`config.mk`:
```
export PLATFORM = ihp-sg13g2
export DESIGN_NAME = ts_sample_packer
export DESIGN_NICKNAME = d
export VERILOG_FILES = /design/src/rtl/ts_pkg.sv /design/src/rtl/ts_avg_accum.sv /design/src/rtl/ts_sample_packer.sv
export SDC_FILE = /design/constraint.sdc
export NUM_CORES = 1
export LEC_CHECK = 0
export ABC_AREA = 1
export BUFFER_PORTS_ARGS = -buffer_cell sg13g2_buf_2
export CORE_MARGIN = 20
export CORE_UTILIZATION = 64
export DETAILED_ROUTE_END_ITERATION = 8
export GPL_TIMING_DRIVEN = 0
export PLACE_DENSITY_LB_ADDON = 0.2
export SLEW_MARGIN = 0
export SYNTH_ARGS = -nofsm -noshare
export SYNTH_HDL_FRONTEND = slang
export SYNTH_HIERARCHICAL = 1
export SYNTH_SLANG_ARGS = --single-unit
```
`constraint.sdc`:
```
create_clock -name clk -period 2.8 [get_ports clk]
set_clock_uncertainty 0.2 [all_clocks]
set_input_delay 0.28 -clock clk [delete_from_list [all_inputs] [get_ports clk]]
set_output_delay 0.28 -clock clk [all_outputs]
set_load 0.05 [all_outputs]
```
`src/rtl/ts_pkg.sv`:
```
// Shared encodings and constants for the temperature-sample packer.
package ts_pkg;

    typedef enum logic {
        IDLE     = 1'b0,
        WAIT_LSB = 1'b1
    } state_t;

    // Bit offsets of the fields inside the host status word.
    localparam int SEQ_LSB = 24;
    localparam int ERR_LSB = 20;
    localparam int AVG_LSB = 0;

    // The ADT7420 delivers a 13-bit temperature left-justified in 16 bits.
    // The low three bits are flags and carry no temperature information.
    localparam int TEMP_SHIFT = 3;
    localparam int TEMP_BITS  = 13;

    // Build the signed 13-bit sample from the MSB/LSB byte pair.
    function automatic logic [TEMP_BITS-1:0] raw_to_sample(input logic [7:0] msb,
                                                           input logic [7:0] lsb);
        logic [15:0] raw;
        raw = {msb, lsb};
        return raw[TEMP_SHIFT +: TEMP_BITS];
    endfunction

endpackage

```
`src/rtl/ts_avg_accum.sv`:
```
// Block averager: sums 2^AVG_LOG2 signed samples and emits their floored mean.
module ts_avg_accum
    import ts_pkg::*;
#(
    parameter int AVG_LOG2 = 2
) (
    input  logic                 clk,
    input  logic                 rst_n,
    input  logic                 clear,
    input  logic                 sample_vld,
    input  logic [TEMP_BITS-1:0] sample,
    output logic [15:0]          avg,
    output logic                 done
);

    localparam int AW = TEMP_BITS + AVG_LOG2;
    localparam int CW = (AVG_LOG2 == 0) ? 1 : AVG_LOG2;

    logic signed [AW-1:0] acc;
    logic signed [AW-1:0] sample_ext;
    logic signed [AW-1:0] sum;
    logic signed [AW-1:0] shifted;
    logic [CW-1:0]        cnt;

    // The completing sample is folded into the sum combinationally so the
    // average is ready in the same cycle the last sample arrives.
    always_comb begin
        sample_ext = AW'($signed(sample));
        sum        = acc + sample_ext;
        shifted    = sum >>> AVG_LOG2;
        avg        = 16'($signed(shifted[TEMP_BITS-1:0]));
        done       = sample_vld && (cnt == CW'((1 << AVG_LOG2) - 1));
    end

    // Accumulate; restart the block on the completing sample so the next
    // sample lands in a fresh block.
    always_ff @(posedge clk or negedge rst_n) begin
        if (!rst_n) begin
            acc <= '0;
            cnt <= '0;
        end else if (clear) begin
            acc <= '0;
            cnt <= '0;
        end else if (sample_vld) begin
            if (done) begin
                acc <= '0;
                cnt <= '0;
            end else begin
                acc <= sum;
                cnt <= cnt + CW'(1);
            end
        end
    end

endmodule

```
`src/rtl/ts_sample_packer.sv`:
```
// Pairs ADT7420 MSB/LSB bytes into samples, averages them and publishes a
// 32-bit {seq, err_cnt, 0, avg} word for the host.
module ts_sample_packer
    import ts_pkg::*;
#(
    parameter int AVG_LOG2       = 2,
    parameter int TIMEOUT_CYCLES = 2000000
) (
    input  logic        clk,
    input  logic        rst_n,
    input  logic        clear,
    input  logic        byte_valid,
    input  logic        byte_first,
    input  logic [7:0]  rx_byte,
    output logic [31:0] tx_word,
    output logic        word_valid,
    output logic        busy
);

    localparam int TW = (TIMEOUT_CYCLES > 1) ? $clog2(TIMEOUT_CYCLES) : 1;

    state_t               state, state_nxt;
    logic [7:0]           msb, msb_nxt;
    logic [TW-1:0]        tcnt, tcnt_nxt;
    logic [7:0]           seq;
    logic [3:0]           err_cnt;
    logic                 err_inc;
    logic                 sample_vld;
    logic [TEMP_BITS-1:0] sample;
    logic [15:0]          avg;
    logic                 done;
    logic [31:0]          word_nxt;

    // Pairing FSM: next state, MSB latch, timeout counter and error strobe.
    always_comb begin
        state_nxt  = state;
        msb_nxt    = msb;
        tcnt_nxt   = tcnt;
        err_inc    = 1'b0;
        sample_vld = 1'b0;
        case (state)
            IDLE: begin
                if (byte_valid) begin
                    if (byte_first) begin
                        msb_nxt   = rx_byte;
                        tcnt_nxt  = '0;
                        state_nxt = WAIT_LSB;
                    end else begin
                        err_inc = 1'b1;
                    end
                end
            end
            WAIT_LSB: begin
                if (byte_valid) begin
                    if (byte_first) begin
                        // A second MSB replaces the first; the stale one is an error.
                        err_inc  = 1'b1;
                        msb_nxt  = rx_byte;
                        tcnt_nxt = '0;
                    end else begin
                        sample_vld = 1'b1;
                        state_nxt  = IDLE;
                    end
                end else if (tcnt == TW'(TIMEOUT_CYCLES - 1)) begin
                    err_inc   = 1'b1;
                    state_nxt = IDLE;
                end else begin
                    tcnt_nxt = tcnt + TW'(1);
                end
            end
            default: state_nxt = IDLE;
        endcase
    end

    assign sample = raw_to_sample(msb, rx_byte);

    ts_avg_accum #(
        .AVG_LOG2 (AVG_LOG2)
    ) u_accum (
        .clk        (clk),
        .rst_n      (rst_n),
        .clear      (clear),
        .sample_vld (sample_vld),
        .sample     (sample),
        .avg        (avg),
        .done       (done)
    );

    // Assemble the host word from the current seq and error counters.
    always_comb begin
        word_nxt                   = '0;
        word_nxt[SEQ_LSB +: 8]     = seq;
        word_nxt[ERR_LSB +: 4]     = err_cnt;
        word_nxt[AVG_LSB +: 16]    = avg;
    end

    // State, counters and the registered host interface; clear drops any
    // byte arriving in the same cycle.
    always_ff @(posedge clk or negedge rst_n) begin
        if (!rst_n) begin
            state      <= IDLE;
            msb        <= '0;
            tcnt       <= '0;
            seq        <= '0;
            err_cnt    <= '0;
            tx_word    <= '0;
            word_valid <= 1'b0;
            busy       <= 1'b0;
        end else if (clear) begin
            state      <= IDLE;
            msb        <= '0;
            tcnt       <= '0;
            seq        <= '0;
            err_cnt    <= '0;
            tx_word    <= '0;
            word_valid <= 1'b0;
            busy       <= 1'b0;
        end else begin
            state      <= state_nxt;
            msb        <= msb_nxt;
            tcnt       <= tcnt_nxt;
            busy       <= (state_nxt == WAIT_LSB);
            word_valid <= done;
            if (done) begin
                tx_word <= word_nxt;
                seq     <= seq + 8'd1;
            end
            if (err_inc && (err_cnt != 4'hF))
                err_cnt <= err_cnt + 4'd1;
        end
    end

endmodule

```
After elaboration in Yosys (flattened, before gate mapping) --
Cells that the tools add are included.
Storage, ports and cells: register bits after elaboration 92, bits of input ports 13, output and inout bits 34, logic and storage cells 63
Operators by class: add/subtract/negate cells 5, equal/unequal tests 5, muxes and demuxes 34, bitwise logic cells 1, reduce and logical (&&, ||, !) cells 9
Operators with widths (count):
- 2-to-1 mux 21 bit | 5
- 2-to-1 mux 32 bit | 2
- 2-to-1 mux 15 bit | 3
- case mux 21 bit (2 select lines) | 1
- 2-to-1 mux 8 bit | 5
- adder 21 x 1 -> 21 bit, second input constant | 1
- equality test 21 bit, second input constant | 1
- adder 15 x 13 -> 15 bit | 1
- 2-to-1 mux 1 bit | 11
- nonzero test 2 bit | 5
- adder 8 x 1 -> 8 bit, second input constant | 1
- 2-to-1 mux 4 bit | 2
- inequality test 4 bit, second input constant | 2
- 2-to-1 mux 2 bit | 3
- adder 4 x 1 -> 4 bit, second input constant | 1
- case mux 1 bit (2 select lines) | 2
- AND reduction 2 bit | 2
- inequality test 3 bit, second input constant | 1
- adder 2 x 1 -> 2 bit, second input constant | 1
- equality test 2 bit, second input constant | 1
- logical AND 1 bit | 2
- NOT 1 bit | 1

Longest topological paths before layout --
Gate-level depths: netlist of the first run.
word-level depth 7, depth in mapped cells 21, depth with buffers taken out 20

Hierarchy --
Netlist of the first run, hierarchy kept.
Modules (own cells, without submodules):
- ts_sample_packer | instances 1, cells each 421, area an instance 6281.2 um^2, sequential area each 3478.2 um^2
- ts_avg_accum | instances 1, cells each 176, area an instance 2208.1 um^2, sequential area each 832.8 um^2

Worst setup path before layout of the first run --
No wires, ideal clock.
kind flip-flop to flip-flop, start point register state, end point register seq[7], library setup time 0.123 ns, arrival 1.632 ns, data required time 2.477 ns, path slack 0.845 ns, cell stages (with the launch flop) 12, path buffers 0, period minus slack after synthesis 1.955 ns, cell sequence dfrbpq_1 -> inv_1 -> nor3_1 -> nand2_1 -> nor2_1 -> nand2_1 -> nor2_1 -> nand2_1 -> nor2_1 -> nand2_1 -> o21ai_1 -> a21oi_1
On the way: cells in the longest elaborated chain, start to end 3
RTL lines:
- start, declared | RTL line ts_sample_packer.sv:22 | state_t state, state_nxt;
- start signal, assigned | RTL line ts_sample_packer.sv:119 | state <= state_nxt;
- 2-to-1 mux 1 bit | RTL line ts_sample_packer.sv:41 | case (state)
- named net sample_vld | RTL line ts_sample_packer.sv:28 | logic sample_vld;
- logical AND 1 bit | RTL line ts_avg_accum.sv:32 | done = sample_vld && (cnt == CW'((1 << AVG_LOG2) - 1));
- named net done | RTL line ts_sample_packer.sv:31 | logic done;
- nonzero test 2 bit (no line)
- end signal, assigned | RTL line ts_sample_packer.sv:126 | seq <= seq + 8'd1;
- end, declared | RTL line ts_sample_packer.sv:25 | logic [7:0] seq;
The timed path passes the listed nets, and every way through them passes these cells. A chain may end at the register's enable or synchronous reset.

Worst setup path after layout of the first run --
start point register state, end point register tx_word[25]
On the way: cells in the longest elaborated chain, start to end 3
RTL lines:
- 2-to-1 mux 1 bit | RTL line ts_sample_packer.sv:41
- named net sample_vld | RTL line ts_sample_packer.sv:28
- logical AND 1 bit | RTL line ts_avg_accum.sv:32
- named net done | RTL line ts_sample_packer.sv:31
- nonzero test 2 bit (no line)
- end signal, assigned | RTL line ts_sample_packer.sv:125 | tx_word <= word_nxt;
- end, declared | RTL line ts_sample_packer.sv:15 | output logic [31:0] tx_word,
The timed path passes the listed nets, and every way through them passes these cells.

==> key figures, run 1 <==
Place
  • # port buffers: 42
  • Placed cell count: 674
  • Place WS: ~0.35 ns
  • Post-DP HPWL: 12300 um
  • Gp weighted congestion: between 0.5 and 0.6

GRT
  • Largest net degree at the start of global routing: 17
  • Vias in the first global route: about 4300
  • Total congestion overflow: 0
  • Initial antenna violation count: 0
  • GRT Util Overall: 9.32%
  • First-pass GRT wire length: between 20000 and 30000 um

Floorplan
  • Tap cells: 0
  • Ports: 47
  • Die W: between 150 and 200 um
  • Core Area: between 0.01 and 0.015 mm2
  • Initial Utilization: between 60% and 70%
  • Standard-cell rows: 29
  • Full die area: 0.0241 mm2
  • Chip height: roughly 160 um

Pwr
  • Lkg Pwr: 239 nW
  • Clk pwr share: slightly below 30%
  • Pwr Total: 2.64 mW
  • Int Power: between 2 and 2.5 mW
  • Logic pwr share: between 5 and 6%
  • Switching share of power: ~16%
  • Sw power: between 0.4 and 0.5 mW
  • VDD IR max: 13.0 mV
  • PD cells: 271 mW/mm2
  • Seq pwr share: 65.4%

Worst setup path
  • Kind of critical path: reg2reg
  • CP endpoint kind: register
  • Critical path launch point type: register
  • Worst setup path startpoint: state
  • RR Startpoint: state
  • Worst Path Required: approximately 2.8 ns
  • CP arrival: roughly 2.5 ns
  • Crit-path max FO: 8

Synthesis
  • Cell taking the most area after synthesis: dfrbpq_1
  • Avg Synthesized Cell Area: roughly 14 um2
  • Cells after Synth: around 600
  • Synth Register Bits: between 80 and 90
  • Seq/Total Area, Yosys: 50.8%
  • Mapped Area: between 0.008 and 0.009 mm2
  • YS warnings: 4
  • Synth top area share: between 50 and 60%
  • Distinct cells, synth: 32
  • Top cells by area, synth: dfrbpq_1, nand2_1, o21ai_1

CTS
  • CTS Buf Count: 17
  • Clock latency on the worst-skew pair: 0.33 ns
  • Clock sink count: 88
  • CTS clk-pin slew, worst paths: 0.04 ns
  • Max Root-Sink Buffers: 2
  • Setup bufs post-CTS: 0
  • Post-CTS sizing: 0
  • CTS tree: done
  • H-Tree Depth: 4
  • CTS root buf: buf_4

STA
  • RSZ-0062 raised after global routing: false
  • Period utilization: approximately 90%
  • Final setup viols: 0
  • Rel. slew slack: between 80 and 90%
  • Setup TNS: 0 ns
  • Final Hold Vio Count: 0
  • Max-slew violations: 0
  • Minimum clock period: between 2 and 3 ns
  • Slack of the critical path: 0.283 ns
  • Max Freq: about 400 MHz
  • Worst slew pin tran: between 0.3 and 0.4 ns
  • Max-fanout violation count: 1

Layout
  • Fin util: 77.3%
  • Final nets: between 700 and 800
  • # fillers: between 500 and 600
  • Share of cells above drive strength 1: between 10% and 20%
  • Ant diodes: 0
  • Layout Cells excl Fill: ~710
  • Area grow syn2layout: 14.5%

Routing
  • Drt total wl: around 16000 um
  • 1st-iter DRT viols: 303
  • Vias per inst: approximately 6
  • Metal3 WL post-DR: 7060 um
  • DR WL Metal4: approximately 740 um
  • Post-DR wirelength/cell: ~23 um
  • DRC errors left: 0
  • Metal2 Wirelength: between 8000 and 9000 um
  • DR pass1 iterations: 5
  • Post-route ant nets: 0
  • Vias: 4274

Min path
  • Min-delay worst type: in2reg
  • Hold path startpoint: byte_valid

Status
  • Violated checks: max-fanout violations
  • Status: complete, but fails checks

Job
  • Max_cap viols: 0
==> cells by family after synthesis <==
group | count (synthesis) | share of synthesized area (%)
flip-flops | 88 | 50.8
AO/OA/AOI/OAI | 114 | 12.7
other | 1 | 0.0855
buffers and inverters | 121 | 8.63
XOR/XNOR | 18 | 3.08
AND/OR/NAND/NOR | 255 | 24.7
==> metrics by stage <==
stage               instance area (um2)  hold WS [ns]
detailed placement                 9120        0.0817
CTS                                9720        0.0271
floorplan                          8510        0.0644
global placement                   8890        0.0726
finish                             9720        0.0388
global route                       9720        0.0281
==> sequential cells by signal, summed over array words and instances, names as in the netlist <==
register	flops
err_cnt	4
u_accum/acc	15
seq	8
tcnt	21
word_valid	1
u_accum/cnt	2
state	1
msb	8
tx_word	28
==> synth_stat cells <==
cell,n
nand2_1,125
inv_1,99
dfrbpq_1,88
o21ai_1,77
nor2_1,42
nor3_1,23
a21oi_1,22
nand3_1,20
buf_1,18
nand2_2,14
xor2_1,10
a22oi_1,8
xnor2_1,8
nand2b_1,6
nor2b_1,5
nand4_1,4
a21o_1,3
a221oi_1,3
and2_1,3
nor2_2,3
nor3_2,3
nand2b_2,2
nor4_1,2
a21oi_2,1
and3_1,1
buf_4,1
buf_8,1
inv_2,1
inv_8,1
nand3b_1,1
nor2b_2,1
tielo,1
==> layout by cell type (no fill, tap or decap), types with 4 or more instances in the layout <==
| master | synthesis | routed |
|---|---|---|
| tielo | 1 | 4 |
| o21ai_1 | 77 | 77 |
| dlygate4sd3_1 | 0 | 10 |
| a21oi_1 | 22 | 22 |
| nor2b_1 | 5 | 5 |
| nor3_1 | 23 | 23 |
| nand2_1 | 125 | 125 |
| a22oi_1 | 8 | 8 |
| inv_1 | 99 | 107 |
| xnor2_1 | 8 | 8 |
| buf_8 | 1 | 17 |
| nand3_1 | 20 | 20 |
| nor2_1 | 42 | 42 |
| buf_2 | 0 | 42 |
| buf_1 | 18 | 50 |
| xor2_1 | 10 | 10 |
| nand4_1 | 4 | 4 |
| nand2b_1 | 6 | 6 |
| dfrbpq_1 | 88 | 88 |
| nand2_2 | 14 | 14 |
==> power groups by stage <==
stage          clock [mW]  sequential (mW)  combinational [mW]
2_1_floorplan           0             1.74              0.0793
3_3_place_gp            0             1.74               0.125
3_5_place_dp            0             1.74               0.139
4_1_cts             0.774             1.72               0.149
5_1_grt             0.811             1.72               0.166
6_report            0.763             1.72               0.151
==> what timing repair did <==
action                                  4_1_cts  5_1_grt
endpoints found under the hold margin        12        0
hold buffers                                 10        0
endpoints found under the setup margin        0        0
==> critical path, stage by stage (launching register included) <==
cell,delay [ns]
dfrbpq_1,0.22
inv_1,0.09
buf_1,0.19
nor3_1,0.35
nand2_1,0.19
nor2_1,0.22
inv_1,0.10
nor2_1,0.08
inv_1,0.05
buf_1,0.10
buf_1,0.17
buf_1,0.14
buf_1,0.16
o21ai_1,0.12
==> area by class of cell <==
| cell class | instances | area [um2] | area share, % |
|---|---|---|---|
| plain buffers | 20 | 169 | 1.74 |
| clock inverters | 8 | 43.5 | 0.448 |
| multi-input cells | 387 | 3440 | 35.4 |
| repair buffers | 84 | 777 | 7.99 |
| flip-flops and latches | 88 | 4310 | 44.3 |
| tie cells | 4 | 29.0 | 0.299 |
| clock buffers | 17 | 392 | 4.03 |
| inverters | 101 | 564 | 5.80 |
==> path summary, 6_finish.rpt <==
kind / end / slack [ns] / depth (start not counted)
worst max register to register: tx_word[25] / 0.28 / 13
worst min register to register: tx_word[28] / 0.09 / 2
worst min-delay path: tcnt[6] / 0.04 / 4
worst max-delay path: tx_word[25] / 0.28 / 13
min in group asynchronous: u_accum/acc[9] / 0.22 / 3
max in group asynchronous: u_accum/cnt[0] / 1.84 / 4
==> per-layer routing <==
layer | vias to the layer above | part of all wire, % | GRT usage [%]
Metal1 | 2173 | - | -
Metal3 | 152 | 44 | 14.6
Metal5 | - | 0.062 | 0
Metal2 | 1945 | 52 | 23.6
Metal4 | 4 | 4.6 | 0.192
Power figures use the tool's default switching activity.
==> run 2: changes to the inputs <==
--- a/config.mk
+++ b/config.mk
@@ -11,7 +11,7 @@
 export CORE_UTILIZATION = 64
 export DETAILED_ROUTE_END_ITERATION = 8
 export GPL_TIMING_DRIVEN = 0
-export PLACE_DENSITY_LB_ADDON = 0.2
+export PLACE_DENSITY = 0.88
 export SLEW_MARGIN = 0
 export SYNTH_ARGS = -nofsm -noshare
 export SYNTH_HDL_FRONTEND = slang
==> constraint.sdc (replaced) <==
create_clock -name clk -period 2.8 [get_ports clk]
set_clock_uncertainty 0.2 [all_clocks]
set_input_delay 0 -clock clk [delete_from_list [all_inputs] [get_ports clk]]
set_output_delay 0 -clock clk [all_outputs]
set_load 0.05 [all_outputs]
==> run 2 against run 1 <==
  * The flow still finishes with violations (max-fanout violations)
  * Count of clock-buffer cells in the layout is the same
  * Largest cell class unchanged
  * Hold slack gained 0.032 ns
  * Routed wire length grew 7.1%
  * Clock power is essentially flat
  * Sequential power is essentially flat
  * Utilization grew 1.9 points
  * Setup slack lost 0.021 ns
==> key figures, run 2 (synthesis gave the netlist of run 1 again) <==
Pwr
  • VDD IR max: 5.88 mV (was 13.0 mV)
  • Int Power: 2.21 mW (about the same)
  • PD cells: 266 mW/mm2 (was 271 mW/mm2)
  • Switching share of power: 16.6% (was 16.4%)
  • Sw power: 0.440 mW (was 0.432 mW)
  • Pwr Total: 2.65 mW (was 2.64 mW)
  • Logic pwr share: 6.2% (was 5.7%)
  • Clk pwr share: 28.8% (was 28.9%)
  • Seq pwr share: 65.0% (was 65.4%)
  • Lkg Pwr: 233 nW (was 239 nW)

Worst setup path
  • Worst Path Required: 2.80 ns (about the same)
  • CP arrival: 2.54 ns (was 2.52 ns)
  • Critical path launch point type: register (unchanged)
  • CP endpoint kind: register (unchanged)
  • Kind of critical path: reg2reg (unchanged)
  • Crit-path max FO: 8 (unchanged)

GRT
  • Total congestion overflow: 0 (unchanged)
  • First-pass GRT wire length: 28000 um (was 25900 um)
  • Largest net degree at the start of global routing: 17 (unchanged)
  • Initial antenna violation count: 0 (unchanged)
  • GRT Util Overall: 10.1% (was 9.32%)
  • Vias in the first global route: 4402 (was 4258)

STA
  • Worst slew pin tran: 0.397 ns (was 0.400 ns)
  • Setup TNS: 0 ns (unchanged)
  • Final setup viols: 0 (unchanged)
  • Rel. slew slack: 84.2% (was 84.1%)
  • Final Hold Vio Count: 0 (unchanged)
  • Minimum clock period: 2.54 ns (was 2.52 ns)
  • RSZ-0062 raised after global routing: false (unchanged)
  • Max-slew violations: 0 (unchanged)
  • Slack of the critical path: 0.262 ns (was 0.283 ns)
  • Max-fanout violation count: 1 (unchanged)
  • Period utilization: 90.6% (was 89.9%)
  • Minimum hold slack: 0.0708 ns (was 0.0388 ns)
  • Max Freq: 394 MHz (was 397 MHz)

Layout
  • Largest Register: tx_word (unchanged)
  • Final nets: 730 (was 716)
  • Fin util: 79.2% (was 77.3%)
  • Most frequent cells in the layout: nand2_1, inv_1, dfrbpq_1 (unchanged)
  • Final instance area: 0.00996 mm2 (was 0.00972 mm2)
  • Biggest regs: tx_word (28), tcnt (21), u_accum/acc (15) (unchanged)
  • Share of cells above drive strength 1: 12.0% (was 12.3%)
  • Ant diodes: 0 (unchanged)
  • Commonest non-fill, non-tap cell in the layout: nand2_1 (unchanged)
  • Area grow syn2layout: 17.3% (was 14.5%)
  • Max FFs per register: 28 (unchanged)
  • Layout Cells excl Fill: 723 (was 709)

Place
  • Placement-stage cell area: 0.00912 mm2 (about the same)
  • Place WS: 0.321 ns (was 0.353 ns)
  • Post-DP HPWL: 12100 um (was 12300 um)
  • # port buffers: 42 (unchanged)
  • Placed cell count: 673 (was 674)
  • Gp weighted congestion: 0.511 (was 0.532)

Floorplan
  • Ports: 47 (unchanged)
  • Full die area: 0.0241 mm2 (unchanged)
  • Die W: 155 um (unchanged)
  • Initial Utilization: 67.5% (unchanged)
  • Tap cells: 0 (unchanged)
  • Chip height: 155 um (unchanged)
  • Core Area: 0.0126 mm2 (unchanged)
  • Standard-cell rows: 29 (unchanged)

Routing
  • Post-DR wirelength/cell: 24.0 um (was 22.8 um)
  • Metal3 WL post-DR: 7270 um (was 7060 um)
  • Drt total wl: 17300 um (was 16200 um)
  • Post-route ant nets: 0 (unchanged)
  • Vias: 4545 (was 4274)
  • DRC errors left: 0 (unchanged)
  • Metal2 Wirelength: 9000 um (was 8370 um)
  • 1st-iter DRT viols: 413 (was 303)
  • DR WL Metal4: 1050 um (was 742 um)
  • DR pass1 iterations: 4 (was 5)
  • Vias per inst: 6.29 (was 6.03)

CTS
  • Clock latency on the worst-skew pair: 0.34 ns (was 0.33 ns)
  • Max Root-Sink Buffers: 2 (unchanged)
  • H-Tree Depth: 4 (unchanged)
  • Clock sink count: 88 (unchanged)
  • CTS clk-pin slew, worst paths: 0.03 ns (was 0.04 ns)
  • CTS Buf Count: 17 (unchanged)
  • CTS root buf: buf_4 (unchanged)
  • Setup bufs post-CTS: 0 (unchanged)
  • CTS tree: done (unchanged)

Status
  • Violated checks: max-fanout violations (unchanged)
  • Status: complete, but fails checks (unchanged)

Job
  • Max_cap viols: 0 (unchanged)

Min path
  • Min-delay worst type: in2reg (unchanged)
## run 2: layout make-up
| cell class | instances | area (um2) |
|---|---|---|
| buffer | 20 | 169 |
| clock buffer | 17 | 392 |
| inverter | 101 | 564 |
| sequential | 88 | 4310 |
| tie | 4 | 29.0 |
| timing repair buffer | 98 | 1010 |
| multi-input combinational | 387 | 3440 |
| fill | 488 | 2610 |
| clock inverter | 8 | 43.5 |
## run 2: worst paths after layout
path                            start               to  slack [ns]  cells after the start
setup / recovery                state      tx_word[25]        0.26                     13
hold / removal             rx_byte[3]   u_accum/acc[0]        0.07                      4
setup reg to reg                state      tx_word[25]        0.26                     13
hold reg to reg            tx_word[8]       tx_word[8]        0.09                      2
max in group asynchronous       rst_n       err_cnt[3]        1.65                      5
min in group asynchronous       rst_n  u_accum/acc[11]        0.17                      3
## run 2: power groups by stage
| stage | Combinational, mW | Clock, mW | Sequential (mW) |
|---|---|---|---|
| global route | 0.179 | 0.821 | 1.72 |
| global placement | 0.124 | 0 | 1.74 |
| CTS | 0.158 | 0.774 | 1.72 |
| floorplan | 0.0793 | 0 | 1.74 |
| finish | 0.164 | 0.765 | 1.72 |
| detailed placement | 0.139 | 0 | 1.74 |
## run 2: what timing repair did
item	in CTS	in global routing
gates resized for setup	0	0
hold buffers	25	0
hold endpoints to repair	65	0
## run 2: per-layer routing
layer	global-route usage [%]	up-vias	part of all wire, %
Metal1	-	2208	-
Metal2	27.7	2106	52
Metal3	14.2	227	42
Metal4	0.384	4	6.0
Metal5	0	-	0.14
## run 2: critical path, cell delays in order (launching register included)
cell and delay (ns):
dfrbpq_1 0.23, inv_1 0.11, buf_1 0.19, nor3_1 0.35, nand2_1 0.18, nor2_1 0.22
inv_1 0.11, nor2_1 0.10, inv_1 0.05, buf_1 0.08, buf_1 0.17, buf_1 0.13
buf_1 0.16, o21ai_1 0.12
